**src/rtl/keypad_scan_fifo_if.sv**
```systemverilog
// keypad_scan_fifo_if
//   Bundles the keypad lines and the key-code FIFO read port.
//   master : the scanner/FIFO block (senses row, takes read, drives the rest)
//   slave  : the keypad plus the consumer (drives row and read)
//   row      - active-low key sense lines, asynchronous to the clock
//   read     - pop request for the FIFO head
//   col      - one-cold active-low column drive
//   code     - key code at the FIFO head (0 when empty)
//   valid    - FIFO not empty
//   count    - FIFO occupancy, 0..FIFO_DEPTH
//   overflow - sticky flag: a completed press was dropped on a full FIFO
interface keypad_scan_fifo_if #(
    parameter int NROWS      = 4,
    parameter int NCOLS      = 4,
    parameter int FIFO_DEPTH = 4
);
    localparam int CODE_W = $clog2(NROWS * NCOLS);
    localparam int CNT_W  = $clog2(FIFO_DEPTH) + 1;

    logic [NROWS-1:0]  row;
    logic              read;
    logic [NCOLS-1:0]  col;
    logic [CODE_W-1:0] code;
    logic              valid;
    logic [CNT_W-1:0]  count;
    logic              overflow;

    modport master (
        input  row, read,
        output col, code, valid, count, overflow
    );

    modport slave (
        output row, read,
        input  col, code, valid, count, overflow
    );
endinterface

```
**src/rtl/keypad_scan_fifo.sv**
```systemverilog
// keypad_scan_fifo
//   Scans an NROWS x NCOLS active-low keypad one column at a time, debounces
//   press and release, and queues one key code per completed press in a small
//   FIFO. Code = r*NCOLS + c, lowest pressed row wins within a column.
//   clock - single clock, rising edge
//   reset - asynchronous, active-low
//   kp    - keypad_scan_fifo_if.master (row, read in; col, code, valid,
//           count, overflow out)
module keypad_scan_fifo #(
    parameter int NROWS      = 4,
    parameter int NCOLS      = 4,
    parameter int DEBOUNCE   = 4,
    parameter int SCAN_DWELL = 4,
    parameter int FIFO_DEPTH = 4
) (
    input  logic               clock,
    input  logic               reset,
    keypad_scan_fifo_if.master kp
);
    localparam int CODE_W = $clog2(NROWS * NCOLS);
    localparam int CNT_W  = $clog2(FIFO_DEPTH) + 1;
    localparam int PTR_W  = $clog2(FIFO_DEPTH);
    localparam int CIDX_W = $clog2(NCOLS);
    localparam int DWL_W  = $clog2(SCAN_DWELL);
    localparam int DEB_W  = $clog2(DEBOUNCE);

    typedef enum logic [1:0] {
        ST_SCAN,
        ST_DEBOUNCE,
        ST_HELD,
        ST_RELEASE
    } state_t;

    function automatic logic [NCOLS-1:0] col_drive(input logic [CIDX_W-1:0] idx);
        return ~(NCOLS'(1) << idx);
    endfunction

    // ------------------------------------------------------------------
    // Row synchronizer
    // ------------------------------------------------------------------
    logic [NROWS-1:0] row_meta;
    logic [NROWS-1:0] row_sync;

    // NOTE: sequential state is always written with non-blocking (<=) so every
    // flop samples the pre-edge value of its inputs regardless of block order.
    always_ff @(posedge clock or negedge reset) begin
        if (!reset) begin
            row_meta <= '1;
            row_sync <= '1;
        end else begin
            row_meta <= kp.row;
            row_sync <= row_meta;
        end
    end

    // ------------------------------------------------------------------
    // Scan / debounce FSM
    // ------------------------------------------------------------------
    state_t            state;
    logic [CIDX_W-1:0] col_idx;
    logic [DWL_W-1:0]  dwell;
    logic [DEB_W-1:0]  deb_cnt;
    logic [NROWS-1:0]  captured;
    logic [NCOLS-1:0]  col_q;
    logic              started;

    logic              row_low;
    logic              row_match;
    logic [CIDX_W-1:0] col_inc;
    logic [CODE_W-1:0] key_code;
    logic              push_req;

    assign row_low   = (row_sync != '1);
    assign row_match = (row_sync == captured);
    assign col_inc   = (col_idx == CIDX_W'(NCOLS - 1)) ? '0 : col_idx + 1'b1;
    assign push_req  = (state == ST_DEBOUNCE) && row_match &&
                       (deb_cnt == DEB_W'(DEBOUNCE - 1));

    // NOTE: every always_comb output gets a default first, so no path can
    // leave it unassigned and infer a latch.
    // Descending loop: the last hit is the lowest-indexed low row.
    always_comb begin
        key_code = '0;
        for (int r = NROWS - 1; r >= 0; r--) begin
            if (!captured[r]) begin
                key_code = CODE_W'(r * NCOLS + int'(col_idx));
            end
        end
    end

    always_ff @(posedge clock or negedge reset) begin
        if (!reset) begin
            state    <= ST_SCAN;
            col_idx  <= '0;
            dwell    <= '0;
            deb_cnt  <= '0;
            captured <= '1;
            col_q    <= '1;
            started  <= 1'b0;
        end else begin
            case (state)
                ST_SCAN: begin
                    if (!started) begin
                        // First edge out of reset: start driving column 0
                        // with a full dwell ahead of it.
                        started <= 1'b1;
                        col_q   <= col_drive(col_idx);
                    end else if (dwell >= DWL_W'(2) && row_low) begin
                        // Dwell 0/1 still sees the previous column through
                        // the synchronizer, so only dwell >= 2 is trusted.
                        captured <= row_sync;
                        deb_cnt  <= '0;
                        state    <= ST_DEBOUNCE;
                    end else if (dwell == DWL_W'(SCAN_DWELL - 1)) begin
                        col_idx <= col_inc;
                        col_q   <= col_drive(col_inc);
                        dwell   <= '0;
                    end else begin
                        dwell <= dwell + 1'b1;
                    end
                end

                ST_DEBOUNCE: begin
                    if (!row_match) begin
                        dwell <= '0;
                        state <= ST_SCAN;
                    end else if (deb_cnt == DEB_W'(DEBOUNCE - 1)) begin
                        state <= ST_HELD;
                    end else begin
                        deb_cnt <= deb_cnt + 1'b1;
                    end
                end

                ST_HELD: begin
                    if (!row_low) begin
                        deb_cnt <= '0;
                        state   <= ST_RELEASE;
                    end
                end

                ST_RELEASE: begin
                    if (row_low) begin
                        state <= ST_HELD;
                    end else if (deb_cnt == DEB_W'(DEBOUNCE - 1)) begin
                        col_idx <= col_inc;
                        col_q   <= col_drive(col_inc);
                        dwell   <= '0;
                        state   <= ST_SCAN;
                    end else begin
                        deb_cnt <= deb_cnt + 1'b1;
                    end
                end

                default: state <= ST_SCAN;
            endcase
        end
    end

    // ------------------------------------------------------------------
    // Key-code FIFO
    // ------------------------------------------------------------------
    logic [CODE_W-1:0] mem [FIFO_DEPTH];
    logic [PTR_W-1:0]  wr_ptr;
    logic [PTR_W-1:0]  rd_ptr;
    logic [CNT_W-1:0]  count_q;
    logic              overflow_q;

    logic full;
    logic do_pop;
    logic do_push;

    assign full    = (count_q == CNT_W'(FIFO_DEPTH));
    assign do_pop  = kp.read && (count_q != '0);
    // A pop in the same cycle frees the slot, so a full FIFO still accepts.
    assign do_push = push_req && (!full || do_pop);

    // NOTE: the storage array has no reset; it is only observed through
    // valid-gated code, and leaving it unreset lets it map onto plain RAM.
    always_ff @(posedge clock) begin
        if (do_push) begin
            mem[wr_ptr] <= key_code;
        end
    end

    always_ff @(posedge clock or negedge reset) begin
        if (!reset) begin
            wr_ptr     <= '0;
            rd_ptr     <= '0;
            count_q    <= '0;
            overflow_q <= 1'b0;
        end else begin
            if (do_push) begin
                wr_ptr <= wr_ptr + 1'b1;
            end
            if (do_pop) begin
                rd_ptr <= rd_ptr + 1'b1;
            end
            case ({do_push, do_pop})
                2'b10:   count_q <= count_q + 1'b1;
                2'b01:   count_q <= count_q - 1'b1;
                default: count_q <= count_q;
            endcase
            if (push_req && full && !do_pop) begin
                overflow_q <= 1'b1;
            end
        end
    end

    assign kp.col      = col_q;
    assign kp.valid    = (count_q != '0);
    assign kp.code     = (count_q != '0) ? mem[rd_ptr] : '0;
    assign kp.count    = count_q;
    assign kp.overflow = overflow_q;

endmodule

```
**src/flat_wrapper.sv**
```systemverilog
// flat-port wrapper written by rule: the top's interface ports become plain ports
module keypad_scan_fifo_flat 
#(
    parameter int NROWS      = 4,
    parameter int NCOLS      = 4,
    parameter int DEBOUNCE   = 4,
    parameter int SCAN_DWELL = 4,
    parameter int FIFO_DEPTH = 4
)
  (clock, reset, kp_row, kp_read, kp_col, kp_code, kp_valid, kp_count, kp_overflow);
  keypad_scan_fifo_if #(.NROWS(NROWS), .NCOLS(NCOLS), .FIFO_DEPTH(FIFO_DEPTH)) kp_i ();
  input  logic clock;
  input  logic reset;
  input wire logic [$bits(kp_i.row)-1:0] kp_row;
  input wire logic [$bits(kp_i.read)-1:0] kp_read;
  output wire logic [$bits(kp_i.col)-1:0] kp_col;
  output wire logic [$bits(kp_i.code)-1:0] kp_code;
  output wire logic [$bits(kp_i.valid)-1:0] kp_valid;
  output wire logic [$bits(kp_i.count)-1:0] kp_count;
  output wire logic [$bits(kp_i.overflow)-1:0] kp_overflow;
  assign kp_i.row = kp_row;
  assign kp_i.read = kp_read;
  assign kp_col = kp_i.col;
  assign kp_code = kp_i.code;
  assign kp_valid = kp_i.valid;
  assign kp_count = kp_i.count;
  assign kp_overflow = kp_i.overflow;
  keypad_scan_fifo #(.NROWS(NROWS), .NCOLS(NCOLS), .DEBOUNCE(DEBOUNCE), .SCAN_DWELL(SCAN_DWELL), .FIFO_DEPTH(FIFO_DEPTH)) u_core (.clock(clock), .reset(reset), .kp(kp_i));
endmodule
```
**config.mk**
```make
export PLATFORM = asap7
export DESIGN_NAME = keypad_scan_fifo_flat
export DESIGN_NICKNAME = d
export VERILOG_FILES = /design/src/rtl/keypad_scan_fifo_if.sv /design/src/rtl/keypad_scan_fifo.sv /design/src/flat_wrapper.sv
export SDC_FILE = /design/constraint.sdc
export NUM_CORES = 1
export LEC_CHECK = 0
export BUFFER_PORTS_ARGS = -buffer_cell BUFx2_ASAP7_75t_R
export CORE_MARGIN = 1
export CORE_UTILIZATION = 60
export CORNER = TC
export CTS_BUF_LIST = BUFx4_ASAP7_75t_R BUFx8_ASAP7_75t_R
export CTS_CLUSTER_DIAMETER = 40
export DETAILED_ROUTE_END_ITERATION = 12
export GPL_ROUTABILITY_DRIVEN = 0
export PLACE_DENSITY = 0.81
export SKIP_CTS_REPAIR_TIMING = 1
export SLEW_MARGIN = 40
export SYNTH_ARGS = -nofsm -noshare
export SYNTH_HDL_FRONTEND = slang
export SYNTH_SLANG_ARGS = --single-unit
export TNS_END_PERCENT = 1
```
**constraint.sdc**
```tcl
# times in ps, capacitances in fF
create_clock -name clock -period 300 [get_ports clock]
set_input_delay 30 -clock clock [delete_from_list [all_inputs] [get_ports clock]]
set_output_delay 30 -clock clock [all_outputs]
set_load 1 [all_outputs]
```
# Yosys cells after proc, flatten, opt, wreduce, memory -nomap -nowiden
# Memories as Yosys holds them, arrays and structs flattened.
# Index checks and enable logic that the tools add are counted.
[classes] reduce_logical=21 bitwise=2 magnitude_cmp=1 add_sub_neg=10 muxes=42 n_shift=2 eq_ne=24
[ops] cell="two-way mux 2 bit" count=24
[ops] cell="two-way mux 4 bit" count=10
[ops] cell="case mux 2 bit (4 select lines)" count=2
[ops] cell="AND reduction 5 bit" count=3
[ops] cell="== test 2 bit (second input constant)" count=6
[ops] cell="AND reduction 6 bit" count=2
[ops] cell="adder 2 x 1 -> 2 bit (second input constant)" count=5
[ops] cell="!= test 2 x 1 -> 1 bit (second input constant)" count=5
[ops] cell="!= test 3 bit (second input constant)" count=3
[ops] cell="adder 4 x 2 -> 4 bit (first input constant)" count=2
[ops] cell="!= test 2 bit (second input constant)" count=4
[ops] cell="NOT 4 bit" count=2
[ops] cell="case mux 4 bit (2 select lines)" count=1
[ops] cell="<< shifter 1 x 2 -> 4 bit (first input constant)" count=2
[ops] cell="logical AND 1 bit" count=7
[ops] cell="case mux 2 bit (3 select lines)" count=1
[ops] cell="case mux 3 bit (2 select lines)" count=1
[ops] cell="nonzero test 3 bit" count=2
[ops] cell="adder 3 x 2 -> 4 bit (first input constant)" count=1
[ops] cell="== test 2 x 1 -> 1 bit (second input constant)" count=2
[ops] cell="== test 4 bit" count=1
[ops] cell="!= test 4 bit (second input constant)" count=1
[ops] cell="case mux 2 bit (2 select lines)" count=1
[ops] cell="nonzero test 2 bit" count=2
[ops] cell="other kinds (10)" count=12
[totals] n_memories=1 input_bits=7 mem_bits_rw=16 elab_cells=116 register_bits=33
[memory_table] name="u_core.mem" depth=4 width=4 rd=1 rd_ports_with_merged_regs=0 wr=1 line_no="keypad_scan_fifo.sv:162" rtl="logic [CODE_W-1:0] mem [FIFO_DEPTH];"

# Logic depth before layout (Yosys ltp)
# Gate-level depths: netlist of run 1.
[depth] word_depth=8 ltp_mapped=7

# Worst setup path after synthesis of run 1
# Ideal clock, no wire load.
[synth_path] kind="register to register" startpoint="reg u_core.captured[1]" endpoint="mem u_core.mem[2][2] in the netlist's numbering" arrival_ps=259.3 required_ps=282.2 stages_incl_launch_ff=8 period_less_slack_ps=277.1 setup_slack_ps=22.9 path_cell_list="DFFASRHQNx1 > BUFx6f > XOR2x1 > OR4x2 > OR4x1 > BUFx6f > NAND2x1 > OA21x2"
[synth_between] elab_chain_cells=6
[synth_rtl] element="from (decl)" line_no="keypad_scan_fifo.sv:63" rtl="logic [NROWS-1:0] captured;"
[synth_rtl] element="from (signal assigned)" line_no="keypad_scan_fifo.sv:111" rtl="captured <= row_sync;"
[synth_rtl] element="== test 4 bit" line_no="keypad_scan_fifo.sv:74" rtl="assign row_match = (row_sync == captured);"
[synth_rtl] element="logical AND 1 bit (2 in a row)" line_no="keypad_scan_fifo.sv:76" rtl="assign push_req = (state == ST_DEBOUNCE) && row_match &&"
[synth_rtl] element="logical AND 1 bit" line_no="keypad_scan_fifo.sv:175" rtl="assign do_push = push_req && (!full || do_pop);"
[synth_rtl] element="two-way mux 1 bit" line_no="keypad_scan_fifo.sv:180" rtl="if (do_push) begin"
[synth_rtl] element="two-way mux 1 bit (not written as such)" line_no="keypad_scan_fifo.sv:181" rtl="mem[wr_ptr] <= key_code;"
[synth_rtl] element="to (decl)" line_no="keypad_scan_fifo.sv:162"
# Several ways; a longest one is shown, not always the timed one.

# Worst setup path after layout of run 1
[layout_path] startpoint="reg u_core.row_sync[2]" endpoint="reg u_core.col_q[3], in the netlist u_core.kp.col[3]"
[layout_between] elab_chain_cells=4
[layout_rtl] element="from (decl)" line_no="keypad_scan_fifo.sv:42" rtl="logic [NROWS-1:0] row_sync;"
[layout_rtl] element="from (signal assigned)" line_no="keypad_scan_fifo.sv:52" rtl="row_sync <= row_meta;"
[layout_rtl] element="!= test 4 bit *" line_no="keypad_scan_fifo.sv:73" rtl="assign row_low = (row_sync != '1);"
[layout_rtl] element="logical AND 1 bit" line_no="keypad_scan_fifo.sv:108" rtl="end else if (dwell >= DWL_W'(2) && row_low) begin"
[layout_rtl] element="!= test 3 bit (no source line)"
[layout_rtl] element="AND reduction 5 bit (no source line) *"
[layout_rtl] element="to (signal assigned)" line_no="keypad_scan_fifo.sv:107" rtl="col_q <= col_drive(col_idx);"
[layout_rtl] element="to (signal assigned)" line_no="keypad_scan_fifo.sv:116" rtl="col_q <= col_drive(col_inc);"
[layout_rtl] element="to (signal assigned)" line_no="keypad_scan_fifo.sv:146" rtl="col_q <= col_drive(col_inc);"
[layout_rtl] element="to (decl)" line_no="keypad_scan_fifo.sv:64" rtl="logic [NCOLS-1:0] col_q;"
# Every way passes the cells marked *; elsewhere a longest branch is shown, timed or not.
# A chain may end at the register's enable or synchronous reset.

==> results of run 1 <==
==> worst min-delay path by stage <==
| stage | endpoint | slack [ps] | cells after the start |
|---|---|---|---|
| detailed placement | u_core.row_meta[0] | 35 | 1 |
| finish | u_core.row_meta[1] | 3 | 3 |
| floorplan | u_core.captured[0] | 3 | 0 |
| CTS | u_core.row_meta[1] | -31 | 1 |
| global placement | u_core.row_meta[0] | 35 | 1 |
| global route | u_core.row_meta[1] | 0.9 | 3 |
==> cells in the final DEF (no fill, tap or decap), drive strengths merged, types with 9 or more instances in the layout <==
| cell type | netlist | final |
|---|---|---|
| BUF | 18 | 48 |
| NAND2 | 34 | 34 |
| INV | 31 | 34 |
| DFFASRHQN | 33 | 33 |
| TIEHI | 1 | 33 |
| OA21 | 23 | 23 |
| DFFHQN | 16 | 16 |
| AND2 | 13 | 13 |
| XNOR2 | 12 | 12 |
| NOR2 | 12 | 12 |
| AO21 | 11 | 11 |
| OA211 | 9 | 9 |
| OR3 | 9 | 9 |
==> sequential cells by signal, indices dropped and copies added, names as in the netlist, 3 cells and up <==
register and flops:
u_core.row_sync 4, u_core.captured 4, u_core.kp.count 3, u_core.row_meta 4, u_core.kp.col 4, u_core.mem 16
==> kinds of logic (layout without fill, tap and decap cells) <==
logic type	count (synthesis)	count (layout)	synth area share
flops	49	49	0.4450
compound gates	61	61	0.1753
xor+xnor	16	16	0.06725
simple gates	97	97	0.2308
other cells	1	33	0.001133
buf+inv	49	82	0.08047
==> metal layers <==
metal / share of wire / wire [um]
M6: 0 / 0
M3: 0.49 / 276
M7: 0 / 0
M2: 0.41 / 231
M4: 0.075 / 42
M5: 0.020 / 11
==> through the flow <==
stage	instances	TNS [ps]	hold WS, ps	worst slack, ps	cell area, um2
6_report	396	0	2.818	6.224	44.03
5_1_grt	396	-0.2121	0.8938	-0.1812	44.03
4_1_cts	387	0	-31.28	7.088	43.36
3_5_place_dp	379	0	35.50	7.923	42.63
3_3_place_gp	379	0	35.46	9.098	42.63
2_1_floorplan	305	0	3.332	22.91	39.99
==> report_power, final <==
group	switching [mW]	internal, mW	leakage (nW)
clock network	0.0638	0.0343	0.827
registers	0.0324	0.227	9.36
logic	0.159	0.179	24.0
total	0.255	0.440	34.2
==> critical path: cells and delay by family, from the launching register on <==
| kind | cells | cell delay, ps |
|---|---|---|
| AO/OA/AOI/OAI | 2 | 73 |
| buffers and inverters | 1 | 27 |
| flip-flops | 1 | 68 |
| AND/OR/NAND/NOR | 3 | 123 |
==> final cells by class <==
| class | instances | area (um2) |
|---|---|---|
| clock inverters | 3 | 0.2187 |
| multi-input cells | 174 | 18.28 |
| flip-flops and latches | 49 | 17.18 |
| tie cells | 33 | 1.443 |
| well taps | 58 | 1.691 |
| clock buffers | 5 | 0.5103 |
| inverters | 31 | 1.356 |
| repair buffers | 43 | 3.353 |
| fillers | 339 | 18.55 |
==> results.py, run 1 <==
metrics = {
    "yosys": {
        "synth.yosys.seq_area_share": 0.4450,
        "synthArstFlopShare": 0.6735,
        "synth.distinct_cells": 31,
        "synth_ff_type": "DFFASRHQNx1",
        "yosysMostFrequentCell": "NAND2x1",
        "yosys.area.top_type": "DFFASRHQNx1",
        "ys_ff_latch": 49,
        "avgSynthCellArea_um2": 0.1414,
        "synth_area_um2": 38.59,
        "yosysTopAreaCellShare": 0.3241,
        "syn_inst": 273,
        "yosys_warnings": 1,
        "ys_top_cells_by_count": "NAND2x1 (34), DFFASRHQNx1 (33), INVx1 (31), OA21x2 (23), DFFHQNx1 (16)",
        "synthTopCellsByArea": "DFFASRHQNx1 (32%), DFFHQNx1 (12%), NAND2x1 (7.7%)",
    },
    "route": {
        "vias": 2435,
        "drc": 0,
        "initialDrtViolationCount": 46,
        "ant_nets": 0,
        "vias_per_cell": 6.149,
        "finalWirelength_um": 562,
        "post_drt_wl_per_cell_um": 1.419,
        "drtPass1Iterations": 4,
    },
    "setup_path": {
        "cp_max_fo": 10,
        "rrSetupSlack_ps": 6,
        "worstSetupPathType": "reg -> reg",
        "slowest_stage": "OR4x1",
        "worstPathRequired_ps": 357,
        "crit_path_cell_trace": "BUFx3 -> OR4x1 -> OA21x2 -> OA21x2 -> OR3x1 -> AND2x2",
        "crit_path_start": "u_core.row_sync[2]",
        "cp-end-kind": "register",
        "worstPathArrival_ps": 351,
        "r2r_end": "u_core.kp.col[3]",
        "r2r_start": "u_core.row_sync[2]",
        "crit_end": "u_core.kp.col[3]",
        "ff2ff_path_depth": 6,
        "cp_common_cell": "OA21x2",
        "max_stage_delay_ps": 68,
        "start_kind": "register",
    },
    "sta": {
        "slew_violations": 0,
        "post-route-min-period_ps": 293.8,
        "fin_crit_sh": 0.9793,
        "slew_headroom": 0.4922,
        "finalClockSkew_ps": 4.499,
        "worst-slew-pin-transition_ps": 162.5,
        "hold_viol": 0,
        "setup_viol": 0,
        "fmax_mhz": 3404,
    },
    "global_routing": {
        "grt_use_m3": 0.1408,
        "grtUsagem2": 0.1763,
        "top_usage_layer": "M2",
        "track_usage": 0.07279,
        "grt_pass1_vias": 2146,
        "grt_pass1_wl_um": 961,
        "globalRoutem4Util": 0.01959,
        "grt.overflow.total": 0,
        "grt_start_max_net_pins": 34,
    },
    "run_status": {
        "status": "completed",
    },
    "floorplanning": {
        "core_um2": 62.58,
        "die_w_um": 10.02,
        "boundaryPins": 20,
        "row_count": 29,
        "die_y_um": 10.02,
        "fp.dieArea_um2": 100.4,
        "initial_utilization": 0.6167,
    },
    "hold_path": {
        "hold_path_startpoint": "kp_row[1]",
        "min_path_type": "in -> reg",
    },
    "layout": {
        "fin_nets": 344,
        "diodes": 0,
        "fin_util": 0.7036,
        "syn_to_final_growth_pct": 14.09,
        "drive_above_1_share": 0.3580,
    },
    "clock_tree": {
        "cts-buffers-inserted": 5,
        "cts_max_level": 2,
        "clkTransAtPathRegs_ps": 27,
        "root_buffer": "BUFx4",
        "clock_path_buffers": 2,
        "clock_latency_ps": 59,
        "cts_sinks": 49,
        "cts_tree": "built",
    },
    "power": {
        "total_power_mw": 0.6948,
        "p_per_area_nw_per_um2": 15780,
        "ir_worst_vdd_uv": 4003,
        "power_leakage_nw": 34.16,
    },
    "placement": {
        "numPortBuffers": 19,
        "hpwl_um": 429.4,
    },
    "job": {
        "maxCapViolCount": 0,
    },
}
No activity file was read; power rests on OpenSTA's default activity.
==> inputs of run 2 (changes only) <==
--- a/config.mk
+++ b/config.mk
@@ -13,7 +13,7 @@
 export CTS_CLUSTER_DIAMETER = 40
 export DETAILED_ROUTE_END_ITERATION = 12
 export GPL_ROUTABILITY_DRIVEN = 0
-export PLACE_DENSITY = 0.81
+export PLACE_DENSITY_LB_ADDON = 0.05
 export SKIP_CTS_REPAIR_TIMING = 1
 export SLEW_MARGIN = 40
 export SYNTH_ARGS = -nofsm -noshare
==> run 2 against run 1 <==
  * The flow now finishes with violations (hold timing)
  * Clock power up 0.8%
  * Sequential power about the same
  * Sequential share of layout area shrank 0.35 points
  * Non-clock buffer count is 5 higher
  * Core utilization grew 0.63 points
  * Clock skew is 0.48 ps lower
  * Flip-flop and latch count is the same
  * Maximum frequency rose by 0.91%
  * First-iteration DRC count down 33%
  * Worst hold slack worse by 5.3 ps
  * Setup slack gained 2.6 ps
  * Critical path depth unchanged
  * Largest power group unchanged
==> results.py, run 2 (synthesis results as in run 1) <==
metrics = {
    "sta": {
        "post-route-min-period_ps": 291.1,
        "hold_ws_ps": -2.478,
        "rsz0062_at_grt": "no",
        "setup_viol": 0,
        "slew_headroom": 0.4532,
        "worst-slew-pin-transition_ps": 175.0,
        "fmax_mhz": 3435,
        "hold_viol": 11,
        "slew_violations": 0,
        "finalClockSkew_ps": 4.017,
        "fin_crit_sh": 0.9704,
        "tns_ps": 0,
    },
    "clock_tree": {
        "clock_latency_ps": 58,
        "cts_max_level": 2,
        "clkTransAtPathRegs_ps": 28,
        "clock_path_buffers": 2,
        "cts_sinks": 49,
        "cts-buffers-inserted": 5,
        "root_buffer": "BUFx4",
        "cts_tree": "built",
    },
    "layout": {
        "fin_cells": 401,
        "mostFrequentLayoutCells": "NAND2x1 (34), DFFASRHQNx1 (33), TIEHIx1 (33), INVx1 (31), BUFx2 (31)",
        "diodes": 0,
        "top_register": "u_core.mem",
        "largest_reg_flops": 16,
        "final_common_cell": "NAND2x1",
        "fill_cells": 325,
        "drive_above_1_share": 0.3644,
        "fin_nets": 349,
        "syn_to_final_growth_pct": 15.11,
    },
    "placement": {
        "dp.cells": 381,
        "numPortBuffers": 19,
        "hpwl_um": 456.6,
    },
    "floorplanning": {
        "fp.dieArea_um2": 100.4,
        "initial_utilization": 0.6167,
        "boundaryPins": 20,
        "die_y_um": 10.02,
        "row_count": 29,
        "core_um2": 62.58,
        "die_w_um": 10.02,
    },
    "run_status": {
        "status": "finished, violations left",
        "failed_checks": "hold timing",
    },
    "route": {
        "vias": 2472,
        "vias_per_cell": 6.165,
        "drtPass1Iterations": 4,
        "finalWirelength_um": 604,
        "initialDrtViolationCount": 31,
        "ant_nets": 0,
        "drc": 0,
        "post_drt_wl_per_cell_um": 1.506,
    },
    "setup_path": {
        "cp-end-kind": "register",
        "worstPathRequired_ps": 341,
        "start_kind": "register",
        "cp_top_family": "simple AND/OR/NAND/NOR gates",
        "ff2ff_path_depth": 6,
        "slowest_stage": "DFFASRHQNx1",
        "crit_buf_inv": 1,
        "crit_path_cell_trace": "XOR2x1 -> OR4x2 -> BUFx3 -> OR5x1 -> OR2x2 -> OAI21x1",
        "max_stage_delay_ps": 78,
        "cp_max_fo": 5,
        "cp.depth": 6,
        "crit_end": "u_core.kp.count[2]",
        "worstPathArrival_ps": 332,
        "rrSetupSlack_ps": 9,
        "r2r_end": "u_core.kp.count[2]",
        "r2r_start": "u_core.row_sync[3]",
        "crit_path_start": "u_core.row_sync[3]",
        "worstSetupPathType": "reg -> reg",
    },
    "global_routing": {
        "grt_start_max_net_pins": 34,
        "grt_pass1_wl_um": 995,
        "grt_pass1_vias": 2272,
        "grt.overflow.total": 0,
        "track_usage": 0.07725,
    },
    "power": {
        "power_leakage_nw": 34.71,
        "p_per_area_nw_per_um2": 15810,
        "ir_worst_vdd_uv": 3742,
        "total_power_mw": 0.7023,
    },
    "job": {
        "maxCapViolCount": 0,
    },
    "hold_path": {
        "min_path_type": "in -> async",
    },
}
## run 2: worst min-delay path by stage
stage                    from                  to  slack [ps]  depth (start not counted)
floorplan               reset  u_core.captured[0]           3                          0
global placement    kp_row[0]  u_core.row_meta[0]          35                          1
detailed placement  kp_row[1]  u_core.row_meta[1]          35                          1
CTS                 kp_row[0]  u_core.row_meta[0]         -32                          1
global route            reset    u_core.rd_ptr[0]         0.8                          1
finish                  reset    u_core.rd_ptr[0]          -2                          1
## run 2: cell type report
cell class                      instances  area (um2)  share of cell area
Clock buffer                            5      0.5103             0.01149
Clock inverter                          3      0.2333            0.005251
Inverter                               31       1.356             0.03052
Multi-Input combinational cell        174       18.27              0.4112
Sequential cell                        49       17.18              0.3866
Tap cell                               58       1.691             0.03807
Tie cell                               33       1.443             0.03249
Timing Repair Buffer                   48       3.747             0.08435
## run 2: report_power, final
| group | leakage (nW) | total, mW | switching (mW) | internal, mW |
|---|---|---|---|---|
| logic | 24.5 | 0.346 | 0.165 | 0.181 |
| registers | 9.36 | 0.257 | 0.0303 | 0.227 |
| clock network | 0.853 | 0.0989 | 0.0641 | 0.0348 |
## run 2: through the flow
step	hold slack, ps	utilization	area, um2	worst slack, ps
after floorplan	3.332	-	39.99	22.91
after global placement	35.45	0.6841	42.81	15.89
after detailed placement	35.49	0.6841	42.81	11.96
after CTS	-31.95	0.6959	43.55	9.426
after global routing	0.7731	0.7099	44.43	0.3059
final	-2.478	0.7099	44.43	8.873
## run 2: layer usage
metal  track usage  wire [um]  vias up
M4         0.02367         43       11
M7               0          0        -
M6               0          0        0
M1               -          -      994
M2          0.1738        238     1364
M3          0.1612        313      103
M5         0.01660          8        0
==> inputs of run 3 (changes only) <==
--- a/config.mk
+++ b/config.mk
@@ -6,8 +6,11 @@
 export NUM_CORES = 1
 export LEC_CHECK = 0
 export BUFFER_PORTS_ARGS = -buffer_cell BUFx2_ASAP7_75t_R
+export CAP_MARGIN = 25
+export CELL_PAD_IN_SITES_DETAIL_PLACEMENT = 1
+export CELL_PAD_IN_SITES_GLOBAL_PLACEMENT = 1
 export CORE_MARGIN = 1
-export CORE_UTILIZATION = 60
+export CORE_UTILIZATION = 50
 export CORNER = TC
 export CTS_BUF_LIST = BUFx4_ASAP7_75t_R BUFx8_ASAP7_75t_R
 export CTS_CLUSTER_DIAMETER = 40
==> run 3 against run 2 <==
  * The run now ends clean
  * Setup slack gained 2.3 ps
  * Final cell count grew 2.0%
  * Power grew 0.56%
  * Flip-flop and latch count is the same
  * Global-route usage shrank 0.24 points
  * Core utilization shrank 11 points
  * Via count is essentially flat
  * Non-clock buffer count grew 2
  * Critical path depth is the same
  * Die area grew 16%
  * Sequential power is essentially flat
  * Clock skew is essentially flat
==> results.py, run 3 (synthesis results as in run 1) <==
metrics = {
    "layout": {
        "fin_nets": 351,
        "syn_to_final_growth_pct": 16.62,
        "regArea_um2": 17.18,
        "final_common_cell": "NAND2x1",
        "diodes": 0,
        "fill_cells": 577,
        "mostFrequentLayoutCells": "NAND2x1 (34), DFFASRHQNx1 (33), TIEHIx1 (33), BUFx2 (32), INVx1 (31)",
        "top_register": "u_core.mem",
        "multi_input_area_um2": 18.28,
        "largest_reg_flops": 16,
        "drive_above_1_share": 0.3710,
    },
    "route": {
        "drtPass1Iterations": 2,
        "finalWirelength_um": 673,
        "vias": 2471,
        "ant_nets": 0,
        "vias_per_cell": 6.042,
        "initialDrtViolationCount": 31,
        "wl_m4_um": 38,
        "wirelength_m2_um": 278,
        "wl_m3_um": 346,
        "post_drt_wl_per_cell_um": 1.645,
        "drc": 0,
    },
    "floorplanning": {
        "boundaryPins": 20,
        "row_count": 32,
        "die_y_um": 10.79,
        "initial_utilization": 0.5106,
        "core_um2": 75.58,
        "fp.dieArea_um2": 116.3,
        "die_w_um": 10.79,
    },
    "setup_path": {
        "max_stage_delay_ps": 72,
        "r2r_start": "u_core.row_sync[3]",
        "slowest_stage": "DFFASRHQNx1",
        "crit_path_start": "u_core.row_sync[3]",
        "worstPathArrival_ps": 345,
        "cp_common_cell": "OA21x2",
        "cp-end-kind": "register",
        "crit_path_cell_trace": "BUFx3 -> OR4x2 -> OA21x2 -> OA21x2 -> OR3x1 -> AND2x2",
        "worstPathRequired_ps": 356,
        "start_kind": "register",
        "worstSetupPathType": "reg -> reg",
        "cp_max_fo": 9,
    },
    "sta": {
        "post-route-min-period_ps": 288.8,
        "worst-slew-pin-transition_ps": 169.1,
        "hold_viol": 0,
        "fin_crit_sh": 0.9626,
        "finalClockSkew_ps": 4.029,
        "setup_viol": 0,
        "slew_violations": 0,
        "fmax_mhz": 3463,
        "rsz0062_at_grt": "no",
        "timing.final.ws_setup_ps": 11.22,
        "slew_headroom": 0.4716,
        "tns_ps": 0,
    },
    "clock_tree": {
        "clock_path_buffers": 2,
        "cts-buffers-inserted": 5,
        "clock_latency_ps": 59,
        "clkTransAtPathRegs_ps": 30,
        "cts_max_level": 2,
        "cts_sinks": 49,
        "cts_tree": "built",
        "root_buffer": "BUFx4",
    },
    "global_routing": {
        "grt_pass1_wl_um": 1107,
        "track_usage": 0.07482,
        "grt_pass1_vias": 2398,
        "grt_start_max_net_pins": 34,
        "grt.overflow.total": 0,
    },
    "power": {
        "p_per_area_nw_per_um2": 15690,
        "power_leakage_nw": 34.88,
        "ir_worst_vdd_uv": 4572,
    },
    "placement": {
        "numPortBuffers": 19,
        "dp_slack_ps": 6.773,
        "hpwl_um": 510.6,
    },
    "hold_path": {
        "min_path_type": "in -> async",
    },
    "job": {
        "maxCapViolCount": 0,
    },
    "run_status": {
        "status": "completed",
    },
}
-- run 3: cell count changes in the layout (fill, tap and decap cells not counted), sizes merged --
cell,change
BUF,+2
CKINVDC,+1
INV,-1
-- run 3: worst max-delay path: cells and delay by family (launching register included) --
| family | cells | cell delay, ps |
|---|---|---|
| flops | 1 | 72 |
| buf+inv | 1 | 28 |
| compound gates | 2 | 68 |
| simple gates | 3 | 116 |
-- run 3: final cells by class --
class,count,area share
Tap cell,64,0.04146
Sequential cell,49,0.3816
Clock inverter,3,0.01037
Clock buffer,5,0.01134
Tie cell,33,0.03207
Inverter,31,0.03013
Timing Repair Buffer,50,0.08682
Multi-Input combinational cell,174,0.4062
-- run 3: path summary, 6_finish.rpt --
| path | to | slack, ps | cells after the start |
|---|---|---|---|
| min | u_core.dwell[0] | 13 | 2 |
| min in group clock | u_core.row_meta[1] | 18 | 4 |
| max | u_core.kp.col[3] | 11 | 6 |
| max reg2reg | u_core.kp.col[3] | 11 | 6 |
| min reg2reg | u_core.row_sync[1] | 46 | 1 |
| max in group asynchronous | u_core.kp.col[1] | 209 | 2 |
-- run 3: power breakdown --
| group | leakage, nW | switching (mW) | internal (mW) |
|---|---|---|---|
| combinational | 24.6 | 0.163 | 0.180 |
| sequential | 9.36 | 0.0331 | 0.227 |
| clock | 0.892 | 0.0670 | 0.0358 |
-- run 3: metal layers --
layer	global-route usage	share of wire	vias to the layer above
M5	0.01481	0.015	0
M1	-	-	996
M4	0.02068	0.056	15
M2	0.1701	0.41	1372
M3	0.1577	0.51	88
M7	0	0	-
M6	0	0	0
-- run 3: metrics by stage --
stage	utilization	instance area [um2]	cells	hold slack, ps	power [mW]
2_1_floorplan	-	39.99	305	3.332	0.5475
3_3_place_gp	0.5698	43.07	388	35.41	0.6050
3_5_place_dp	0.5698	43.07	388	35.48	0.6092
4_1_cts	0.5828	44.05	396	-33.87	0.7086
5_1_grt	0.5955	45.01	409	13.63	0.7349
6_report	0.5955	45.01	409	12.64	0.7062
